**src/rtl/alu_issue_ctrl.sv**
```systemverilog
// alu_issue_ctrl: valid/ready sequencer that issues one op to a combinational ALU, waits a settle window, captures result and flags
module alu_issue_ctrl #(
    parameter int SETTLE_CYCLES = 4,
    parameter int WIDTH         = 32
) (
    input  logic             clk,
    input  logic             rst_n,
    input  logic             req_valid,
    output logic             req_ready,
    input  logic [3:0]       req_funct,
    input  logic [WIDTH-1:0] req_a,
    input  logic [WIDTH-1:0] req_b,
    output logic [WIDTH-1:0] alu_a,
    output logic [WIDTH-1:0] alu_b,
    output logic [2:0]       alu_op,
    input  logic [WIDTH-1:0] alu_result,
    input  logic             alu_cout,
    input  logic             alu_set,
    output logic             resp_valid,
    input  logic             resp_ready,
    output logic [WIDTH-1:0] resp_result,
    output logic             resp_cout,
    output logic             resp_zero,
    output logic             resp_ovf,
    output logic             resp_err
);
    localparam logic [2:0] OP_AND = 3'b000;
    localparam logic [2:0] OP_OR  = 3'b001;
    localparam logic [2:0] OP_ADD = 3'b010;
    localparam logic [2:0] OP_SUB = 3'b110;
    localparam logic [2:0] OP_SLT = 3'b111;

    typedef enum logic [1:0] {IDLE, ISSUE, RESP} state_t;

    state_t           state_q, state_d;
    logic [3:0]       cnt_q, cnt_d;
    logic [WIDTH-1:0] a_q, a_d, b_q, b_d, res_q, res_d;
    logic [2:0]       op_q, op_d;
    logic             cout_q, cout_d, zero_q, zero_d, ovf_q, ovf_d, err_q, err_d;
    logic             legal;
    logic [2:0]       op_dec;
    logic             a31, b31, r31, ovf_add, ovf_sub, ovf_slt, is_arith;
    logic [WIDTH-1:0] cap_res;

    // Decode the function code into the ALU op and flag unsupported codes
    always_comb begin
        legal  = 1'b1;
        op_dec = OP_AND;
        case (req_funct)
            4'd0:    op_dec = OP_AND;
            4'd1:    op_dec = OP_OR;
            4'd2:    op_dec = OP_ADD;
            4'd6:    op_dec = OP_SUB;
            4'd7:    op_dec = OP_SLT;
            default: legal  = 1'b0;
        endcase
    end

    // Capture-side flags; SLT's result bus carries only the set bit, so its sign comes from alu_set
    always_comb begin
        a31      = a_q[WIDTH-1];
        b31      = b_q[WIDTH-1];
        r31      = alu_result[WIDTH-1];
        ovf_add  = (a31 == b31) & (r31 != a31);
        ovf_sub  = (a31 != b31) & (r31 != a31);
        ovf_slt  = (a31 != b31) & (alu_set != a31);
        is_arith = (op_q == OP_ADD) | (op_q == OP_SUB);
        cap_res  = (op_q == OP_SLT) ? {{(WIDTH-1){1'b0}}, alu_set ^ ovf_slt} : alu_result;
    end

    // Next-state logic: accept in IDLE, count down the settle window in ISSUE, hold in RESP
    always_comb begin
        state_d = state_q;
        cnt_d   = cnt_q;
        a_d     = a_q;
        b_d     = b_q;
        op_d    = op_q;
        res_d   = res_q;
        cout_d  = cout_q;
        zero_d  = zero_q;
        ovf_d   = ovf_q;
        err_d   = err_q;
        case (state_q)
            IDLE: begin
                if (req_valid && legal) begin
                    a_d     = req_a;
                    b_d     = req_b;
                    op_d    = op_dec;
                    cnt_d   = 4'(SETTLE_CYCLES - 1);
                    state_d = ISSUE;
                end else if (req_valid) begin
                    res_d   = '0;
                    zero_d  = 1'b1;
                    cout_d  = 1'b0;
                    ovf_d   = 1'b0;
                    err_d   = 1'b1;
                    state_d = RESP;
                end
            end
            ISSUE: begin
                if (cnt_q == 4'd0) begin
                    res_d   = cap_res;
                    zero_d  = ~|cap_res;
                    cout_d  = is_arith & alu_cout;
                    ovf_d   = is_arith & (op_q[2] ? ovf_sub : ovf_add);
                    err_d   = 1'b0;
                    state_d = RESP;
                end else begin
                    cnt_d = cnt_q - 4'd1;
                end
            end
            RESP:    state_d = resp_ready ? IDLE : RESP;
            default: state_d = IDLE;
        endcase
    end

    // State and datapath registers with asynchronous reset
    always_ff @(posedge clk or negedge rst_n) begin
        if (!rst_n) begin
            state_q <= IDLE;
            cnt_q   <= '0;
            a_q     <= '0;
            b_q     <= '0;
            op_q    <= OP_AND;
            res_q   <= '0;
            cout_q  <= 1'b0;
            zero_q  <= 1'b0;
            ovf_q   <= 1'b0;
            err_q   <= 1'b0;
        end else begin
            state_q <= state_d;
            cnt_q   <= cnt_d;
            a_q     <= a_d;
            b_q     <= b_d;
            op_q    <= op_d;
            res_q   <= res_d;
            cout_q  <= cout_d;
            zero_q  <= zero_d;
            ovf_q   <= ovf_d;
            err_q   <= err_d;
        end
    end

    assign req_ready   = (state_q == IDLE);
    assign resp_valid  = (state_q == RESP);
    assign alu_a       = a_q;
    assign alu_b       = b_q;
    assign alu_op      = op_q;
    assign resp_result = res_q;
    assign resp_cout   = cout_q;
    assign resp_zero   = zero_q;
    assign resp_ovf    = ovf_q;
    assign resp_err    = err_q;
endmodule

```
**config.mk**
```make
export PLATFORM = ihp-sg13g2
export DESIGN_NAME = alu_issue_ctrl
export DESIGN_NICKNAME = d
export VERILOG_FILES = /design/src/rtl/alu_issue_ctrl.sv
export SDC_FILE = /design/constraint.sdc
export NUM_CORES = 1
export LEC_CHECK = 0
export ABC_AREA = 1
export BUFFER_PORTS_ARGS = -buffer_cell sg13g2_buf_2
export CORE_ASPECT_RATIO = 1.5
export CORE_UTILIZATION = 40
export DETAILED_ROUTE_END_ITERATION = 16
export PLACE_DENSITY = 0.68
export SYNTH_ARGS = -nofsm -noshare
export SYNTH_HDL_FRONTEND = slang
export SYNTH_SLANG_ARGS = --single-unit
```
**constraint.sdc**
```tcl
create_clock -name clk -period 1.45 [get_ports clk]
set_input_delay 0.3625 -clock clk [delete_from_list [all_inputs] [get_ports clk]]
set_output_delay 0.3625 -clock clk [all_outputs]
set_load 0.05 [all_outputs]
```
==> results_dict.tcl, run 1 <==
set metrics [dict create \
    status "finished with violations" \
    violations "max-fanout violations" \
    use_metal4_pct 0 \
    dieArea_um2 32940 \
    p_leak_nw 651.0 \
    p_seq_share_pct 46.4 \
    wl_metal2_um 10690 \
    netlist-cell-type-count 24 \
    wl_per_cell_um 29.27 \
    critPathSlowestCell "dfrbpq_1" \
    power_switching_mw 4.352 \
    placed_area_um2 10770 \
    ys_ff_latch 109 \
    filler_cell_count 1120 \
    period_needed_ps 1270 \
    tns_ps 0 \
    final_nets 787 \
    synth_comb_area_leader "multiplexers" \
    clkPwrFrac_pct 18.9 \
    metal2_usage_pct 20.54 \
    initial_core_util_pct 41.31 \
    synth_simple_gate_area_share_pct 12.46 \
    mostFrequentLayoutCells "220 x buf_2, 109 x dfrbpq_1, 63 x mux2_1, 56 x nand2_1, 56 x o21ai_1" \
    die_w_um 154.1 \
    design_area_um2 11540 \
    finClkSkew_ps 13.18 \
    seqCellArea_um2 5340 \
    hold_viol_final 0 \
    fmax_mhz 787.1 \
    final_core_util_pct 55.96 \
    clock_sinks 109 \
    synthXorXnorAreaFrac_pct 0.3409 \
    hp-class "input pin to flip-flop" \
    finalMaxSlewViolations 0 \
    ys_seq_area_share_pct 62.70 \
    insertion_delay_ps 300 \
    dr_total_vias 3799 \
    cts.reportedPaths.clkPinSlew_ps 30 \
    grt_pass1_wl_um 29730 \
    multiInputGateArea_um2 2812 \
    path_max_fanout 4 \
    switching_share_pct 32.89 \
    syn-num-nets 511 \
    antenna_found_initial 0 \
    io_pins 211 \
    critPathLaunchType "flip-flop" \
    cp.arrival_ps 910 \
    use_metal3_pct 12.82 \
    num_rows 46 \
    maxCapViolCount 0 \
    grt_setup_unrepaired "no" \
    ir_drop_v 0.01118 \
    io_buffers 210 \
    yosys_warnings 1 \
    die_h_um 213.7 \
    powerDensity_nw_per_um2 1147 \
    internal-power_mw 8.880 \
    p_total_mw 13.23 \
    overflow 0 \
    syn_to_final_growth_pct 35.45 \
    root_buffer "buf_8" \
    synth-compound-area-share_pct 6.795 \
    drive_gt1_share_pct 36.95 \
    worst_path_largest_cell_delay_ps 230 \
    crit_chain "inv_1 -> nor2_1 -> buf_2" \
    cts_tree "done" \
    postCtsSetupRepairBufs 0 \
    syn_inst 405 \
    drt_iter0_markers 146 \
    place.gp.congestion 0.5885 \
    setup-violations-final 0 \
    metal3_length_um 9071 \
    fanout_violations 1 \
    core_um2 20620 \
    worstSetupEndpointType "primary output" \
    post_cts_resized 0 \
    synth.cell_area_um2 8517 \
    cts.htree.levels 4 \
    wirelength_um 19960 \
    vias_per_cell 5.570 \
    antenna_cells 0 \
    place_hpwl_um 16720 \
    final_common_cell "buf_2" \
    tap_cells 0 \
    grt_max_degree 17 \
    first_pass_iters 4 \
    busiest_layer "Metal2" \
    crit_required_ps 1090 \
    drc 0 \
    avgSynthCellArea_um2 21.03 \
    muxShareOfSynthArea_pct 13.42 \
    p_comb_share_pct 34.8 \
    holdWs_ps 244.3 \
    ctsLongestPathBuffers 2 \
    metal4WireLength_um 193 \
    grt_usage_pct 8.117 \
    fin_crit_sh_pct 87.61 \
    grt_pass1_vias 4180 \
    final_antenna_net_count 0 \
    crit_type "flip-flop to primary output" \
    slew_headroom_pct 90.80 \
    cts_buffers 17 \
    tightestPinTransition_ps 230.8 \
    ctsHoldBuffers 0 \
]
registers in the layout, summed over array words and instances (netlist names):
| signal | flops |
|---|---|
| resp_zero | 1 |
| alu_a | 32 |
| alu_op | 3 |
| state_q | 2 |
| cnt_q | 4 |
| resp_result | 32 |
| resp_err | 1 |
| resp_ovf | 1 |
| alu_b | 32 |
| resp_cout | 1 |
power by group through the flow:
stage | Clock, mW | Combinational [mW] | Sequential (mW)
floorplan | 0 | 1.39 | 7.89
global placement | 0 | 4.57 | 6.16
detailed placement | 0 | 4.64 | 6.17
CTS | 2.55 | 4.64 | 6.15
global route | 2.67 | 4.86 | 6.23
finish | 2.50 | 4.60 | 6.14
final cells by class:
cell class	count	share of cell area [%]
Clock inverter	3	0.1416
Inverter	17	0.8021
Timing Repair Buffer	281	21.89
Multi-Input combinational cell	255	24.38
Clock buffer	17	6.496
Sequential cell	109	46.29
synth_stat cells:
| cell | number | area share (%) |
|---|---|---|
| nand3_1 | 41 | 4.4 |
| nor2b_2 | 1 | 0.15 |
| buf_4 | 5 | 0.85 |
| a21o_1 | 1 | 0.15 |
| nor3_2 | 1 | 0.19 |
| a21oi_1 | 4 | 0.43 |
| nand2_1 | 56 | 4.8 |
| nor3_1 | 3 | 0.32 |
| buf_8 | 3 | 0.83 |
| nand2b_1 | 3 | 0.32 |
| xor2_1 | 1 | 0.17 |
| mux2_1 | 63 | 13 |
| buf_2 | 7 | 0.75 |
| nand2_2 | 4 | 0.51 |
| nor2b_1 | 7 | 0.75 |
| a22oi_1 | 2 | 0.25 |
| inv_1 | 17 | 1.1 |
| nand3b_1 | 1 | 0.15 |
| nor2_1 | 8 | 0.68 |
| nor2_2 | 2 | 0.26 |
| o21ai_1 | 56 | 6.0 |
| buf_1 | 9 | 0.77 |
| xnor2_1 | 1 | 0.17 |
| dfrbpq_1 | 109 | 63 |
metal layers:
metal / up-vias / share of wire (%)
Metal5: - / 0
Metal4: 0 / 0.97
Metal3: 44 / 45
Metal2: 1731 / 54
Metal1: 2024 / -
per-stage QoR:
step | setup WS (ps) | instances
2_1_floorplan | 204.8 | 405
3_3_place_gp | 91.32 | 662
3_5_place_dp | 19.57 | 662
4_1_cts | 176.1 | 682
5_1_grt | 36.19 | 682
6_report | 179.6 | 682
worst paths after layout:
check | cells after the start | from | slack, ps | to
max | 3 | state_q[1] | 180 | resp_valid
min | 3 | alu_cout | 240 | resp_cout
max reg2reg | 9 | cnt_q[0] | 210 | resp_result[21]
min reg2reg | 2 | cnt_q[3] | 270 | cnt_q[3]
max in group asynchronous | 3 | rst_n | 690 | alu_a[10]
min in group asynchronous | 2 | rst_n | 430 | resp_result[28]
cells by family (layout without fill, tap and decap cells):
group	after synthesis	count (layout)
xor+xnor	2	2
compound gates	63	63
buf+inv	41	318
flops	109	109
mux	63	63
simple gates	127	127
worst max-delay path, delay by kind of cell, from the launching register on:
family | cells | cell delay [ps]
buffers and inverters | 2 | 270
flip-flops | 1 | 230
AND/OR/NAND/NOR | 1 | 100
(Power assumes the default switching activity.)
==> run 2: changes to the inputs <==
--- a/config.mk
+++ b/config.mk
@@ -7,10 +7,12 @@
 export LEC_CHECK = 0
 export ABC_AREA = 1
 export BUFFER_PORTS_ARGS = -buffer_cell sg13g2_buf_2
+export CELL_PAD_IN_SITES_DETAIL_PLACEMENT = 2
+export CELL_PAD_IN_SITES_GLOBAL_PLACEMENT = 2
 export CORE_ASPECT_RATIO = 1.5
-export CORE_UTILIZATION = 40
+export CORE_UTILIZATION = 32
 export DETAILED_ROUTE_END_ITERATION = 16
-export PLACE_DENSITY = 0.68
+export PLACE_DENSITY_LB_ADDON = 0.1
 export SYNTH_ARGS = -nofsm -noshare
 export SYNTH_HDL_FRONTEND = slang
 export SYNTH_SLANG_ARGS = --single-unit
==> run 2 against run 1 <==
  * The flow still finishes with violations (max-fanout violations)
  * Via count decreased by 1.3%
  * Fmax is 4.5% higher
  * Sequential cell count stayed put
  * Clock-buffer cell count did not move
  * First-iteration DRC count increased by 1.4%
  * Die area is 20% higher
  * Final cell count down 0.44%
  * Largest cell class unchanged
  * Highest routed layer is now Metal5
==> results_dict.tcl, run 2 (same netlist as run 1, synthesis figures left out) <==
set metrics [dict create \
    internal-power_mw 8.959 \
    tightestPinTransition_ps 260.7 \
    ctsLongestPathBuffers 2 \
    cts_tree "done" \
    place_hpwl_um 18620 \
    io_pins 211 \
    clkPwrFrac_pct 18.9 \
    die_w_um 168.2 \
    first_pass_iters 4 \
    final_nets 784 \
    die_h_um 234.8 \
    fin_crit_sh_pct 83.86 \
    grt_setup_unrepaired "no" \
    syn_to_final_growth_pct 36.13 \
    crit_chain "inv_1 -> nor2_2 -> buf_1 -> buf_1 -> nand3_1 -> o21ai_1" \
    worstSetupEndpointType "flip-flop" \
    p_comb_share_pct 35.4 \
    drt_iter0_markers 148 \
    violations "max-fanout violations" \
    hp-class "input pin to flip-flop" \
    cp.arrival_ps 1370 \
    p_leak_nw 970.3 \
    initial_core_util_pct 32.71 \
    status "finished with violations" \
    setup-violations-final 0 \
    cts_buffers 17 \
    io_buffers 210 \
    path_max_fanout 8 \
    root_buffer "buf_8" \
    post_cts_resized 0 \
    grt_max_degree 17 \
    clock_sinks 109 \
    dr_total_vias 3748 \
    critPathLaunchType "flip-flop" \
    worst_path_largest_cell_delay_ps 220 \
    slew_headroom_pct 89.60 \
    drc 0 \
    tns_ps 0 \
    fmax_mhz 822.4 \
    vias_per_cell 5.520 \
    post-route-worst-setup-slack_ps 234.0 \
    power_switching_mw 4.401 \
    wl_per_cell_um 32.69 \
    finalMaxSlewViolations 0 \
    finClkSkew_ps 4.301 \
    ir_drop_v 0.01401 \
    cts.htree.levels 4 \
    grt_pass1_vias 4466 \
    place.gp.congestion 0.5643 \
    dieArea_um2 39500 \
    cp_common_cell "buf_1" \
    p_seq_share_pct 45.8 \
    crit_family "buffers and inverters" \
    antenna_cells 0 \
    drive_gt1_share_pct 38.14 \
    grt_pass1_wl_um 33120 \
    core_um2 26040 \
    period_needed_ps 1216 \
    grt_usage_pct 7.697 \
    critPathSlowestCell "dfrbpq_1" \
    overflow 0 \
    maxCapViolCount 0 \
    tap_cells 0 \
    cts.reportedPaths.clkPinSlew_ps 30 \
    final_antenna_net_count 0 \
    hold_viol_final 0 \
    switching_share_pct 32.94 \
    crit_type "flip-flop to flip-flop" \
    mostFrequentLayoutCells "223 x buf_2, 109 x dfrbpq_1, 63 x mux2_1, 56 x nand2_1, 56 x o21ai_1" \
    fanout_violations 1 \
    postCtsSetupRepairBufs 0 \
    ctsHoldBuffers 0 \
    num_rows 52 \
    antenna_found_initial 0 \
    crit_required_ps 1600 \
    pre_cts_ws_ps 12.52 \
    final_common_cell "buf_2" \
    wirelength_um 22200 \
    powerDensity_nw_per_um2 1152 \
    insertion_delay_ps 300 \
    cp.buffers_inverters 3 \
]
[run 2: routing by layer]
| layer | up-vias | track usage, % | routed length (µm) |
|---|---|---|---|
| Metal5 | - | 0 | 6 |
| Metal4 | 2 | 0.1041 | 131 |
| Metal3 | 13 | 12.06 | 9892 |
| Metal2 | 1716 | 19.46 | 12170 |
| Metal1 | 2017 | - | - |
[run 2: layout make-up]
cell class / count / area [µm²]
Clock buffer: 17 / 749.3
Timing Repair Buffer: 278 / 2584
Multi-Input combinational cell: 255 / 2812
Clock inverter: 3 / 16.33
Inverter: 17 / 92.53
Sequential cell: 109 / 5340
Fill cell: 1671 / 14450
[run 2: stage by stage]
step	hold WS [ps]	utilization (%)	std cells	power (mW)	cell area, µm²
2_1_floorplan	249.0	-	405	9.275	8517
3_3_place_gp	260.5	41.56	658	10.86	10820
3_5_place_dp	277.0	41.58	659	10.97	10830
4_1_cts	208.7	44.52	679	13.53	11590
5_1_grt	223.6	44.52	679	13.95	11590
6_report	233.7	44.52	679	13.36	11590
[run 2: power by group through the flow]
stage	registers, mW	clock network, mW	logic (mW)
2_1_floorplan	7.89	0	1.39
6_report	6.12	2.52	4.72
4_1_cts	6.15	2.58	4.80
5_1_grt	6.24	2.69	5.03
3_5_place_dp	6.17	0	4.80
3_3_place_gp	6.15	0	4.71
[run 2: worst register-to-register path, stage delays in order (launching register included)]
cell and delay, ps:
dfrbpq_1 220, inv_1 70, nor2_2 110, buf_1 180
buf_1 210, nand3_1 140, o21ai_1 140
[run 2: worst paths after layout]
| path | start | end | slack, ps | cells after the start |
|---|---|---|---|---|
| min in group asynchronous | rst_n | state_q[1] | 430 | 2 |
| min reg2reg | cnt_q[3] | cnt_q[3] | 280 | 2 |
| max in group asynchronous | rst_n | resp_err | 580 | 5 |
| max | state_q[0] | resp_result[4] | 230 | 6 |
| max reg2reg | state_q[0] | resp_result[4] | 230 | 6 |
| min | req_a[31] | alu_a[31] | 230 | 3 |
==> run 3: changes to the inputs <==
--- a/config.mk
+++ b/config.mk
@@ -10,7 +10,7 @@
 export CELL_PAD_IN_SITES_DETAIL_PLACEMENT = 2
 export CELL_PAD_IN_SITES_GLOBAL_PLACEMENT = 2
 export CORE_ASPECT_RATIO = 1.5
-export CORE_UTILIZATION = 32
+export CORE_UTILIZATION = 29
 export DETAILED_ROUTE_END_ITERATION = 16
 export PLACE_DENSITY_LB_ADDON = 0.1
 export SYNTH_ARGS = -nofsm -noshare
==> constraint.sdc (replaced) <==
create_clock -name clk -period 1 [get_ports clk]
set_input_delay 0.25 -clock clk [delete_from_list [all_inputs] [get_ports clk]]
set_output_delay 0.25 -clock clk [all_outputs]
set_load 0.05 [all_outputs]
==> run 3 against run 2 <==
  * The flow finishes with violations (max-fanout violations, negative setup slack)
  * Total power increased by 60%
  * Utilization increased by 1.2 points
  * Global-route usage about the same
  * Final cell count increased by 11%
  * Worst setup slack got worse by 340 ps
  * Final area increased by 14%
  * Sequential cell count unchanged
  * Clock skew increased by 7.9 ps
  * Routed wire length increased by 11%
==> results_dict.tcl, run 3 (same netlist as run 1, synthesis figures left out) <==
set metrics [dict create \
    worstSetupEndpointType "flip-flop" \
    crit_required_ps 1170 \
    tap_cells 0 \
    mostFrequentLayoutCells "227 x buf_2, 101 x dfrbpq_1, 75 x buf_1, 63 x mux2_1, 56 x o21ai_1" \
    drt_iter0_markers 214 \
    antenna_cells 0 \
    p_leak_nw 1074 \
    root_buffer "buf_8" \
    io_pins 211 \
    design_area_um2 13230 \
    clock_sinks 109 \
    initial_core_util_pct 29.43 \
    tightestPinTransition_ps 260.3 \
    final_antenna_net_count 0 \
    drive_gt1_share_pct 45.24 \
    slew_headroom_pct 89.62 \
    grt_max_degree 17 \
    ctsHoldBuffers 0 \
    placed_area_um2 11330 \
    cts.htree.levels 4 \
    cp.arrival_ps 1280 \
    grt_usage_pct 7.671 \
    hold_viol_final 0 \
    final_cell_count_no_fill 756 \
    reg2regPathDepth 11 \
    post-route-worst-setup-slack_ps -102.0 \
    grt_pass1_vias 4701 \
    drc 0 \
    hold_start "alu_result[27]" \
    holdWs_ps 137.1 \
    regToRegSetupSlack_ps -100 \
    syn_to_final_growth_pct 55.30 \
    dp_cells 701 \
    crit_path_start "state_q[1]" \
    reg2reg_from "state_q[1]" \
    routed.top_layer "Metal4" \
    critPathLaunchType "flip-flop" \
    filler_cell_count 1842 \
    overflow 0 \
    pre_cts_ws_ps -390.4 \
    fin_crit_sh_pct 110.2 \
    fanout_violations 1 \
    cts.reportedPaths.clkPinSlew_ps 30 \
    final_common_cell "buf_2" \
    setup-violations-final 82 \
    io_buffers 210 \
    grt_setup_unrepaired "yes" \
    finClkSkew_ps 12.21 \
    powerDensity_nw_per_um2 1616 \
    tns_ps -3768 \
    dieArea_um2 42840 \
    status "finished with violations" \
    die_h_um 244.9 \
    ctsLongestPathBuffers 2 \
    cts_buffers 17 \
    wirelength_um 24650 \
    final_nets 849 \
    grt_pass1_wl_um 36360 \
    ir_drop_v 0.01129 \
    antenna_found_initial 0 \
    crit_type "flip-flop to flip-flop" \
    metal3_length_um 9863 \
    vias_per_cell 5.374 \
    core_um2 28940 \
    place.gp.congestion 0.5629 \
    period_needed_ps 1102 \
    insertion_delay_ps 300 \
    cts_tree "done" \
    min_path_cells 3 \
    first_pass_iters 5 \
    die_w_um 174.9 \
    dr_total_vias 4063 \
    violations "max-fanout violations, negative setup slack" \
    num_rows 55 \
    finalMaxSlewViolations 0 \
    fmax_mhz 907.5 \
    hp-class "input pin to flip-flop" \
    wl_per_cell_um 32.61 \
    path_max_fanout 6 \
    metal4WireLength_um 156 \
    maxCapViolCount 0 \
    wl_metal2_um 14630 \
    place_hpwl_um 20020 \
]
[run 3: per-stage QoR]
stage	power, mW	utilization (%)
after floorplan	13.68	-
after global placement	16.19	39.08
after detailed placement	16.36	39.13
after CTS	21.15	43.99
after global routing	22.27	45.71
final	21.37	45.71
[run 3: layout make-up]
cell class	count	area, µm²	area share, %
Sequential cell	109	5354	40.48
Clock inverter	3	16.33	0.1235
Inverter	17	99.79	0.7545
Clock buffer	29	836.4	6.324
Timing Repair Buffer	343	4004	30.27
Multi-Input combinational cell	255	2916	22.04
[run 3: critical path: stages (launching register included)]
cell,delay (ps)
dfrbpq_2,210
buf_1,80
nor2_2,100
nand2_2,100
nand2_2,50
nor2b_2,30
nand2_2,40
buf_8,90
buf_16,80
buf_2,90
nand2_1,60
o21ai_1,40
[run 3: power by group]
part	internal, mW	switching, mW	total (mW)
Combinational	3.68	4.92	8.60
Sequential	8.27	0.637	8.91
Clock	2.54	1.33	3.87
[run 3: layer usage]
metal   vias up  track usage [%]
Metal5        -                0
Metal4        0                0
Metal3       17            11.12
Metal2     1879            20.58
Metal1     2167                -
[run 3: worst paths after layout]
| path | endpoint |
|---|---|
| max in group asynchronous | alu_a[3] |
| max | resp_result[24] |
| min | resp_result[27] |
| min reg2reg | resp_result[22] |
| min in group asynchronous | alu_b[13] |
| max reg2reg | resp_result[24] |
[run 3: repair_timing]
item                       4_1_cts  5_1_grt
setup endpoints to repair       80      107
pin swaps                       32       15
gates resized for setup         58       54
hold endpoints to repair         0        0
setup buffers                   13       11
cloned                           0        0
